==> config.mk <==
export PLATFORM = ihp-sg13g2
export DESIGN_NAME = cic3_row_readout_serializer
export DESIGN_NICKNAME = d
export VERILOG_FILES = /design/src/rtl/cic3_row_readout_serializer.sv
export SDC_FILE = /design/constraint.sdc
export NUM_CORES = 1
export LEC_CHECK = 0
export ABC_AREA = 0
export BUFFER_PORTS_ARGS = -buffer_cell sg13g2_buf_2
export CAP_MARGIN = 15
export CORE_AREA = 25 25 275 278
export DETAILED_ROUTE_END_ITERATION = 7
export DIE_AREA = 0 0 300 303
export GPL_TIMING_DRIVEN = 0
export PLACE_DENSITY = 0.79
export SETUP_SLACK_MARGIN = 0.1
export SYNTH_ARGS = -nofsm -noshare
export SYNTH_HDL_FRONTEND = slang
export SYNTH_SLANG_ARGS = --single-unit
==> constraint.sdc <==
create_clock -name clk -period 1.5 [get_ports clk]
set_input_delay 0.3 -clock clk [delete_from_list [all_inputs] [get_ports clk]]
set_output_delay 0.3 -clock clk [all_outputs]
set_load 0.01 [all_outputs]
==> src/rtl/cic3_row_readout_serializer.sv <==
// cic3_row_readout_serializer
// Snapshots one decimated sample set from the 1x12 CIC3 filter row into shadow
// registers and streams it out one channel per valid/ready transfer, tagged with
// the channel index and start/end-of-frame flags. Strobes that arrive while a
// frame is still draining are dropped, counted and flagged as overrun.
module cic3_row_readout_serializer #(
  parameter int NUM_CH = 12,
  parameter int DATA_W = 25,
  parameter int CH_W   = 4,
  parameter int DROP_W = 8
) (
  input  logic                     clk,
  input  logic                     reset,
  input  logic [NUM_CH*DATA_W-1:0] in_data,
  input  logic                     in_strobe,
  input  logic                     clr_ovr,
  output logic [DATA_W-1:0]        out_data,
  output logic [CH_W-1:0]          out_ch,
  output logic                     out_sof,
  output logic                     out_eof,
  output logic                     out_valid,
  input  logic                     out_ready,
  output logic                     busy,
  output logic                     overrun,
  output logic [DROP_W-1:0]        drop_cnt
);

  // Two-state frame sequencer: waiting for a strobe, or draining a snapshot.
  localparam logic [0:0] IDLE  = 1'b0;
  localparam logic [0:0] DRAIN = 1'b1;

  localparam logic [CH_W-1:0] LAST_CH = CH_W'(NUM_CH - 1);

  logic [0:0]        state;
  logic [CH_W-1:0]   ch_ptr;
  logic [CH_W-1:0]   next_ptr;
  logic [DATA_W-1:0] shadow [NUM_CH];

  logic transfer;
  logic last_word;
  logic frame_done;
  logic advance;
  logic capture;
  logic drop;

  // The channel pointer is the register that tags each outgoing word.
  assign out_ch = ch_ptr;

  // Handshake and strobe qualification. A strobe is only accepted when the row
  // is idle or when the final word of the current frame leaves in the same
  // cycle, which lets frames run back-to-back without a bubble.
  always_comb begin
    transfer   = out_valid & out_ready;
    last_word  = (ch_ptr == LAST_CH);
    frame_done = transfer & last_word;
    advance    = transfer & ~last_word;
    capture    = in_strobe & ((state == IDLE) | frame_done);
    drop       = in_strobe & (state == DRAIN) & ~frame_done;
    next_ptr   = ch_ptr + CH_W'(1);
  end

  // Frame sequencer: enter DRAIN on an accepted strobe, fall back to IDLE
  // only once the last word has been taken and no new frame follows.
  always_ff @(posedge clk) begin
    if (reset) begin
      state <= IDLE;
    end else if (capture) begin
      state <= DRAIN;
    end else if (frame_done) begin
      state <= IDLE;
    end
  end

  // Channel pointer: restarts at 0 on each captured frame, steps on transfer.
  always_ff @(posedge clk) begin
    if (reset) begin
      ch_ptr <= '0;
    end else if (capture) begin
      ch_ptr <= '0;
    end else if (advance) begin
      ch_ptr <= next_ptr;
    end
  end

  // Shadow snapshot of the whole row; untouched by dropped strobes.
  always_ff @(posedge clk) begin
    if (reset) begin
      for (int j = 0; j < NUM_CH; j++) begin
        shadow[j] <= '0;
      end
    end else if (capture) begin
      for (int j = 0; j < NUM_CH; j++) begin
        shadow[j] <= in_data[j*DATA_W +: DATA_W];
      end
    end
  end

  // Output word register. Channel 0 comes straight from in_data on capture so
  // it is presented one edge after the strobe; later channels come from shadow.
  // Nothing changes while stalled, which keeps the word stable for the consumer.
  always_ff @(posedge clk) begin
    if (reset) begin
      out_data <= '0;
    end else if (capture) begin
      out_data <= in_data[DATA_W-1:0];
    end else if (advance) begin
      out_data <= shadow[next_ptr];
    end
  end

  // Valid/busy and framing flags. Flags are only ever high alongside valid.
  always_ff @(posedge clk) begin
    if (reset) begin
      out_valid <= 1'b0;
      busy      <= 1'b0;
      out_sof   <= 1'b0;
      out_eof   <= 1'b0;
    end else if (capture) begin
      out_valid <= 1'b1;
      busy      <= 1'b1;
      out_sof   <= 1'b1;
      out_eof   <= (LAST_CH == '0);
    end else if (advance) begin
      out_sof   <= 1'b0;
      out_eof   <= (next_ptr == LAST_CH);
    end else if (frame_done) begin
      out_valid <= 1'b0;
      busy      <= 1'b0;
      out_sof   <= 1'b0;
      out_eof   <= 1'b0;
    end
  end

  // Overrun bookkeeping. A drop in the same cycle as a clear wins, leaving the
  // flag set and the counter at exactly one. The counter saturates.
  always_ff @(posedge clk) begin
    if (reset) begin
      overrun  <= 1'b0;
      drop_cnt <= '0;
    end else if (drop) begin
      overrun <= 1'b1;
      if (clr_ovr) begin
        drop_cnt <= DROP_W'(1);
      end else if (drop_cnt != '1) begin
        drop_cnt <= drop_cnt + DROP_W'(1);
      end
    end else if (clr_ovr) begin
      overrun  <= 1'b0;
      drop_cnt <= '0;
    end
  end

endmodule

==> flow_summary.yaml, run 1 <==
outcome:
  outcome: "complete, but fails checks"
  violations: "setup timing"
place:
  hpwl_mm: 80.9
  gp_congestion: 0.569
  place_area_sq_mm: 0.0407
  placed_cells: 2753
  port_buffers: 343
route:
  routedWlPerCell_microns: 40.6
  first_iter_violations: 2223
  vias_per_cell: 6.61
  drcViolationCount: 0
  finalWirelength_mm: 118
  num_vias: 19200
  firstDrtPassIters: 5
  ant_nets: 0
finish:
  nFillCells: 2132
  fin_cells: 2900
  antenna_cells: 0
  fin_util: 0.789
  drive_gt1_frac: 0.440
  nets: 3201
  area_growth_pct: 44.2
  design_area_sq_mm: 0.0490
grt:
  grtUsagemetal3: 0.224
  grt_use_total: 0.142
  use_metal2: 0.330
  grt_overflow_total: 0
  grtUsagemetal4: 0.0237
  grt_max_degree: 11
  grt_pass1_wl_mm: 143
  antenna_found_initial: 0
  grt-busiest-layer: "Metal2"
  first_global_vias: 17700
sta:
  clock_skew_ns: 0.0126
  slew_violations: 0
  layout_min_cycle_time_ns: 1.66
  fin_crit_sh: 1.11
  clock.fmax_mhz: 603
  hold_viol: 0
  rsz0062_at_grt: "true"
  worst_slack_ns: -0.158
  finalSetupViolations: 205
  maxSlewHeadroom: 0.860
  worst_pin_slew_ns: 0.350
  drv_fanout: 0
setup_path:
  r2r_slack_ns: -0.15
  crit_path_end_kind: "flop"
  worstSetupStartpoint: "in_strobe"
  start_kind: "primary input"
  reg2reg_depth: 9
  worstSetupPathType: "in -> reg"
  arrival_ns: 1.85
  reg2reg_to: "out_data[10]"
  worstPathMaxFanout: 8
  reg2reg_from: "out_ch[1]"
  cp.required_ns: 1.69
yosys:
  synth_seq_area_share: 0.491
  ys_types: 37
  ys_seq_elements: 341
  ys_top_cells_by_area: "dfrbpq_1, nand2_1, a21oi_1, a21oi_2, nand2_2"
  synth.avg_cell_area_sq_um: 17.8
  yosysTopAreaCell: "dfrbpq_1"
  syn_inst: 1915
  netlist_area_sq_mm: 0.0340
  yosys_warnings: 5
  synth_top_area_frac: 0.491
hold_path:
  whs_endpoint: "shadow[1][2]"
  min_path_cells: 3
  hold_path_class: "in -> reg"
  holdCritStartpoint: "in_data[27]"
flow_run:
  cap_violations: 0
pwr:
  peakVddDrop_mv: 12.1
  swShare: 0.194
  power.density_mw_per_mm2: 496
  p_int_mw: 19.6
  power_frac_clock: 0.329
  p_switching_mw: 4.71
  power_mw: 24.3
  leakagePower_nw: 1370
  sequentialPowerShare: 0.541
  power_frac_comb: 0.131
clock_network:
  clkLatencyLatePin_ns: 0.33
  clkSinkCount: 341
  cts_buffers: 52
  cts_tree: "done"
  path_clk_slew_ns: 0.03
  clk_path_buf_depth: 3
  htreeDepth: 3
  clock-root-buffer: "buf_8"
floorplanning:
  die_area_sq_mm: 0.0909
  start_util: 0.547
  taps: 0
  design.core.area_sq_mm: 0.0622
  die_w_microns: 300
  num_io_pins: 347
  core.rowCount: 66
  die_h_microns: 303
-- layout make-up --
cell class                      count  area, sq um  share of cell area
Buffer                            180         3720              0.0759
Clock buffer                       58         2410              0.0492
Inverter                            6         34.5            0.000703
Multi-Input combinational cell   1387        15400               0.314
Sequential cell                   341        16700               0.341
Tie cell                          341         2470              0.0505
Timing Repair Buffer              587         8280               0.169
-- critical path, cell delays in order --
cell     delay [ns]
buf_4          0.07
buf_1          0.23
inv_2          0.10
buf_2          0.16
nor2_1         0.14
or2_2          0.16
buf_16         0.10
buf_2          0.10
buf_16         0.08
buf_8          0.07
buf_8          0.08
buf_16         0.07
nand2_1        0.09
a21oi_1        0.11
-- sequential cells by signal, summed over array words and instances, names as in the netlist --
| name | flops |
|---|---|
| drop_cnt | 8 |
| out_ch | 4 |
| out_data | 25 |
| out_eof | 1 |
| out_sof | 1 |
| overrun | 1 |
| shadow | 300 |
| state | 1 |
-- per-stage QoR --
step / TNS [ns] / hold WS, ns / worst slack, ns
2_1_floorplan: 0 / 0.275 / 0.181
3_3_place_gp: 0 / 0.285 / 0.0408
3_5_place_dp: -261.26 / 0.288 / -1.16
4_1_cts: 0 / 0.107 / 0.0356
5_1_grt: -17.24 / 0.0996 / -0.182
6_report: -8.77 / 0.136 / -0.158
-- repair_timing --
| item | in CTS | in global routing |
|---|---|---|
| endpoints found under the setup margin | 329 | 309 |
| hold buffers | 0 | 0 |
| pin swaps | 129 | 149 |
| setup buffers | 32 | 50 |
| gates resized for setup | 382 | 357 |
-- cells in the final DEF (no fill, tap or decap), types with 9 or more instances in the layout --
master / count
buf_4: 39
o21ai_1: 96
buf_8: 100
dfrbpq_1: 336
nand2b_1: 9
a22oi_1: 47
buf_16: 151
a21oi_1: 110
a21oi_2: 251
a21o_1: 19
nand2_2: 306
mux2_1: 22
buf_1: 120
buf_2: 415
tiehi: 341
nor2b_1: 42
nand3_1: 64
nand2_1: 321
mux4_1: 32
nand3b_1: 18
-- power groups by stage --
stage	clock (mW)	combinational [mW]	sequential, mW
floorplan	0	1.34	13.1
global placement	0	2.04	13.2
detailed placement	0	2.23	13.2
CTS	7.85	2.55	13.1
global route	8.26	3.32	13.2
finish	8.00	3.18	13.1
-- cells by family after synthesis --
kind of cell	count (synthesis)	synth area share
AO/OA/AOI/OAI	530	0.169
XOR/XNOR	3	0.00128
multiplexers	55	0.0481
buffers and inverters	186	0.0930
other	1	0.000213
flip-flops	341	0.491
AND/OR/NAND/NOR	799	0.197
-- synth_stat cells, drive strengths merged --
cell type	number
or2	2
nor2	7
mux4	32
a22oi	47
a21o	19
nand3b	18
buf	180
and4	2
mux2	23
a221oi	7
nand2	627
or3	5
nand3	64
nand2b	9
o21ai	96
dfrbpq	341
xor2	2
inv	6
a21oi	361
nor2b	45
tiehi	1
xnor2	1
nor3	8
nand4	3
and3	2
and2	7
-- how the worst max path moves through the flow --
stage | end | slack, ns | cells after the start
finish | shadow[8][13] | -0.16 | 14
global route | shadow[8][13] | -0.18 | 13
CTS | shadow[4][11] | 0.04 | 12
detailed placement | shadow[11][3] | -1.16 | 13
global placement | shadow[2][9] | 0.04 | 10
floorplan | shadow[0][21] | 0.18 | 10
-- per-layer routing --
metal   vias to the layer above  wire length (microns)  share of wire
Metal3                     1578                  48300           0.41
Metal1                     8465                      -              -
Metal4                       73                  15600           0.13
Metal2                     9061                  53200           0.45
Metal5                        -                    708         0.0060
No activity file was read; power rests on OpenSTA's default activity.
==> run 2: changes to the inputs <==
ABC_AREA = 1   (was 0)
CORE_AREA = 25 25 267 270   (was 25 25 275 278)
DIE_AREA = 0 0 292 295   (was 0 0 300 303)
PLACE_DENSITY = unset   (was 0.79)
PLACE_DENSITY_LB_ADDON = 0.05   (was unset)
clock period = 2.1 ns   (was 1.5 ns; I/O delays follow)
==> run 2 against run 1 <==
Effect of this change:
- the run now ends clean
- area after synthesis fell by 6.2%
- die area shrank 5.2%
- clock power shrank 30%
- critical path type is now reg -> reg
- synthesized cell count up 14%
- via count decreased by 12%
- largest cell class unchanged
- critical path depth is the same
==> flow_summary.yaml, run 2 <==
outcome:
  outcome: "complete, no violations"
route:
  vias_per_cell: 5.52
  dr_wl_metal3_mm: 44.3
  ant_nets: 0
  firstDrtPassIters: 5
  routedWlPerCell_microns: 31.9
  num_vias: 16800
  finalWirelength_mm: 97.0
  wl_metal2_mm: 45.7
  highest_layer: "Metal5"
  first_iter_violations: 1246
  drcViolationCount: 0
  dr_wl_metal4_mm: 6.73
sta:
  whs_ns: 0.256
  slew_violations: 0
  worst_pin_slew_ns: 0.330
  hold_viol: 0
  clock.fmax_mhz: 516
  clock_skew_ns: 0.00864
  maxSlewHeadroom: 0.868
  finalSetupViolations: 0
  fin_crit_sh: 0.923
  layout_min_cycle_time_ns: 1.94
  drv_fanout: 0
  worst_slack_ns: 0.162
  rsz0062_at_grt: "true"
clock_network:
  clock-root-buffer: "buf_8"
  path_clk_slew_ns: 0.03
  clk_path_buf_depth: 3
  cts_tree: "done"
  cts_buffers: 52
  clkSinkCount: 341
  htreeDepth: 3
  cts-hold-fix-buffers: 0
  clkLatencyLatePin_ns: 0.33
hold_path:
  hold_path_class: "in -> reg"
  min_path_cells: 3
finish:
  final_common_cell: "nand2_1"
  top_regs: "shadow: 300 flops, out_data: 25 flops, drop_cnt: 8 flops"
  area_growth_pct: 28.8
  nFillCells: 2938
  regMostFlops: "shadow"
  largest_reg_flops: 300
  drive_gt1_frac: 0.200
  nets: 3343
  antenna_cells: 0
  final_cell_mix: "nand2_1, buf_2, tiehi"
  fin_cells: 3042
  design_area_sq_mm: 0.0411
flow_run:
  cap_violations: 0
place:
  placed_cells: 2978
  port_buffers: 344
  dp_slack_ns: -0.392
  place_area_sq_mm: 0.0383
  gp_congestion: 0.559
  hpwl_mm: 81.1
yosys:
  yosys_warnings: 5
  ys_top_cells_by_area: "dfrbpq_1, nand2_1, o21ai_1, inv_1, buf_8"
  synth_top_area_frac: 0.524
  synth_seq_area_share: 0.524
  syn_inst: 2176
  netlist_area_sq_mm: 0.0319
  yosysTopAreaCell: "dfrbpq_1"
  ys_types: 26
  synth_common_cells: "nand2_1, dfrbpq_1, o21ai_1, inv_1, nor2_1"
  ys_seq_elements: 341
  yosysMostFrequentCell: "nand2_1"
  synth.avg_cell_area_sq_um: 14.7
  synth_ff_type: "dfrbpq_1"
setup_path:
  cpPeakStageDelay_ns: 0.23
  cp_slowest_cell: "buf_1"
  start_kind: "flop"
  worstPathMaxFanout: 8
  path_common_cell: "nand2_1"
  worstSetupPathType: "reg -> reg"
  cp.required_ns: 2.29
  arrival_ns: 2.13
  crit_path_end_kind: "flop"
  crit_chain: "buf_4, inv_1, buf_4, buf_2, buf_2, buf_1, nand3_1, nand2_1, nor2_2, nand2_1, nand3_1, nand2_1, nand2_1, a21oi_1"
  reg2reg_depth: 14
grt:
  grt_overflow_total: 0
  grt_use_total: 0.144
  grt_pass1_wl_mm: 135
  first_global_vias: 16800
  antenna_found_initial: 0
  grt_max_degree: 11
floorplanning:
  die_w_microns: 292
  die_h_microns: 295
  die_area_sq_mm: 0.0861
  core.rowCount: 64
  num_io_pins: 347
  design.core.area_sq_mm: 0.0584
  start_util: 0.546
  taps: 0
pwr:
  peakVddDrop_mv: 13.0
  power.density_mw_per_mm2: 398
  power_mw: 16.4
  leakagePower_nw: 1330
run 2: cell count changes in the layout (fill, tap and decap cells not counted), sizes merged, moves of 20 or more:
| cell | delta |
|---|---|
| a21oi | -294 |
| inv | +294 |
| o21ai | +234 |
| buf | -158 |
| nor2 | +143 |
| nand2 | +63 |
| nand3 | +40 |
| a22oi | -34 |
| mux4 | -32 |
| mux2 | -23 |
| nor2b | -20 |
run 2: where the power goes:
part | internal, mW | switching [mW] | total (mW)
Combinational | 0.545 | 0.800 | 1.34
Clock | 3.65 | 1.98 | 5.63
Sequential | 9.26 | 0.132 | 9.40
run 2: worst max-delay path, delay by kind of cell, from the launching register on:
family          cells  cell delay (ns)
compound gates      1             0.08
simple gates        7             0.70
flops               1             0.21
buf+inv             6             0.81
run 2: what timing repair did:
action,in CTS,in global routing
endpoints found under the setup margin,271,201
hold endpoints to repair,0,0
setup buffers,1,1
pin swaps,2,2
resized for setup,38,52
run 2: layout make-up:
type	instances	area (sq um)	share of cell area
flip-flops and latches	341	16700	0.407
multi-input cells	1393	11300	0.274
repair buffers	468	4240	0.103
tie cells	341	2470	0.0602
clock buffers	58	2410	0.0587
plain buffers	141	2340	0.0569
inverters	300	1640	0.0400
run 2: path summary, 6_finish.rpt:
kind / start / endpoint / slack [ns]
setup / recovery: out_ch[0] / out_data[10] / 0.16
hold / removal: in_data[112] / shadow[4][12] / 0.26
setup reg to reg: out_ch[0] / out_data[10] / 0.16
hold reg to reg: shadow[3][1] / shadow[3][1] / 0.30
run 2: stage by stage:
step,TNS (ns),util
floorplan,0,-
global placement,0,0.642
detailed placement,-31.74,0.656
CTS,0,0.700
global route,0,0.703
finish,0,0.703
run 2: per-layer routing:
layer	global-route usage	vias up
Metal4	0.0135	14
Metal1	-	8427
Metal5	0.000878	-
Metal2	0.337	7726
Metal3	0.238	630
run 2: cells by family after synthesis:
| logic type | count (synthesis) | share of synthesized area |
|---|---|---|
| AOI/OAI and AO/OA | 410 | 0.117 |
| xor gates and xnor gates | 4 | 0.00182 |
| buffers and inverters | 441 | 0.124 |
| DFF | 341 | 0.524 |
| other | 1 | 0.000228 |
| and+or+nand+nor | 979 | 0.232 |
==> run 3: changes to the inputs <==
RECOVER_POWER = 100   (was unset)
==> run 3 against run 2 <==
Effect of this change:
- clock power is essentially flat
- fmax shrank 2.3%
- global-route usage is the same
- first-iteration DRC count shrank 4.2%
- combinational power is essentially flat
- total power shrank 0.21%
- clock-buffer cell count is the same
- clock skew is essentially flat
==> flow_summary.yaml, run 3 (same netlist as run 2, synthesis figures left out) <==
sta:
  clock_skew_ns: 0.00825
  hold_viol: 0
  finalSetupViolations: 0
  whs_ns: 0.255
  fin_crit_sh: 0.944
  layout_min_cycle_time_ns: 1.98
  maxSlewHeadroom: 0.863
  slew_violations: 0
  drv_fanout: 0
  rsz0062_at_grt: "true"
  worst_slack_ns: 0.117
  worst_pin_slew_ns: 0.344
  clock.fmax_mhz: 504
outcome:
  outcome: "complete, no violations"
place:
  dp_slack_ns: -0.392
  hpwl_mm: 81.1
  place_area_sq_mm: 0.0383
  gp_congestion: 0.559
  port_buffers: 344
setup_path:
  crit_path_end_kind: "flop"
  cp_slowest_cell: "dfrbpq_1"
  arrival_ns: 2.17
  worstPathMaxFanout: 8
  path_common_cell: "buf_8"
  cpPeakStageDelay_ns: 0.24
  cp_top_family: "buffers and inverters"
  cp.required_ns: 2.29
  worstSetupPathType: "reg -> reg"
  crit_chain: "buf_8, nand2_2, buf_8, nor2_2, nand2_2, nand2_2, nand2_2, nand2_1, buf_8, buf_4, buf_8, buf_8, buf_1, o21ai_1"
  start_kind: "flop"
  reg2reg_from: "out_ch[1]"
  worst-path-buf-inv: 7
  worstSetupStartpoint: "out_ch[1]"
route:
  vias_per_cell: 5.54
  num_vias: 16900
  first_iter_violations: 1194
  firstDrtPassIters: 5
  finalWirelength_mm: 97.0
  routedWlPerCell_microns: 31.9
  drcViolationCount: 0
  ant_nets: 0
hold_path:
  holdCritStartpoint: "in_data[112]"
  hold_path_class: "in -> reg"
clock_network:
  clkSinkCount: 341
  cts_buffers: 52
  cts_tree: "done"
  clk_path_buf_depth: 3
  clock-root-buffer: "buf_8"
  clkLatencyLatePin_ns: 0.33
  htreeDepth: 3
  path_clk_slew_ns: 0.03
  cts-hold-fix-buffers: 0
finish:
  nFillCells: 2991
  drive_gt1_frac: 0.173
  design_area_sq_mm: 0.0407
  regMostFlops: "shadow"
  top_regs: "shadow: 300 flops, out_data: 25 flops, drop_cnt: 8 flops"
  final_common_cell: "nand2_1"
  area_growth_pct: 27.7
  largest_reg_flops: 300
  final_cell_mix: "nand2_1, buf_2, tiehi"
  antenna_cells: 0
  nets: 3343
  fin_util: 0.697
floorplanning:
  design.core.area_sq_mm: 0.0584
  core.rowCount: 64
  num_io_pins: 347
  die_area_sq_mm: 0.0861
  start_util: 0.546
  taps: 0
  die_h_microns: 295
  die_w_microns: 292
grt:
  grt_overflow_total: 0
  grt_max_degree: 11
  grt_pass1_wl_mm: 135
  antenna_found_initial: 0
  first_global_vias: 16800
  grt_use_total: 0.144
pwr:
  peakVddDrop_mv: 13.1
  leakagePower_nw: 1330
  power.density_mw_per_mm2: 401
  power_mw: 16.3
flow_run:
  cap_violations: 0
## run 3: cell count changes in the layout (fill, tap and decap cells not counted)
cell | before | now
buf_1 | 95 | 169
buf_2 | 416 | 361
nand2_1 | 673 | 677
dfrbpq_2 | 3 | 1
nor2_2 | 11 | 10
buf_4 | 27 | 20
buf_8 | 79 | 67
dfrbpq_1 | 338 | 340
nand2_2 | 17 | 13
nor2_1 | 139 | 140
## run 3: path summary, 6_finish.rpt
| kind | endpoint | slack, ns | cells after the start |
|---|---|---|---|
| hold reg to reg | drop_cnt[2] | 0.30 | 2 |
| setup reg to reg | shadow[4][7] | 0.12 | 14 |
| setup / recovery | shadow[4][7] | 0.12 | 14 |
| hold / removal | shadow[4][12] | 0.26 | 3 |
## run 3: area by class of cell
type	instances	area (sq um)	share of cell area
timing repair buffer	468	4130	0.101
buffer	141	2100	0.0515
multi-input combinational	1393	11300	0.276
sequential	341	16700	0.410
inverter	300	1640	0.0404
tie	341	2470	0.0608
clock buffer	58	2410	0.0593
## run 3: routing by layer
metal   vias to the layer above  GRT usage  wire (microns)
Metal2                     7773      0.337           46000
Metal3                      636      0.238           44500
Metal5                        -   0.000878             192
Metal1                     8429          -               -
Metal4                       12     0.0135            6320
## run 3: power by group
| part | total [mW] | internal, mW | switching [mW] |
|---|---|---|---|
| logic | 1.31 | 0.509 | 0.798 |
| clock network | 5.63 | 3.65 | 1.98 |
| registers | 9.40 | 9.26 | 0.132 |
## run 3: per-stage QoR
stage / setup TNS [ns] / std cells
finish: 0 / 3042
CTS: 0 / 3037
global placement: 0 / 2860
detailed placement: -31.74 / 2978
floorplan: 0 / 2516
global route: 0 / 3042
## run 3: worst reg2reg max path: stages, from the launching register on
cell and delay [ns]:
dfrbpq_1 0.24, buf_8 0.13, nand2_2 0.06, buf_8 0.09
nor2_2 0.15, nand2_2 0.09, nand2_2 0.06, nand2_2 0.11
nand2_1 0.09, buf_8 0.10, buf_4 0.16, buf_8 0.13
buf_8 0.08, buf_1 0.23, o21ai_1 0.12
## run 3: what timing repair did
| action | in CTS | in global routing |
|---|---|---|
| setup endpoints to repair | 271 | 201 |
| pin swaps | 2 | 2 |
| gates resized for setup | 38 | 52 |
| endpoints found under the hold margin | 0 | 0 |
| setup buffers | 1 | 1 |
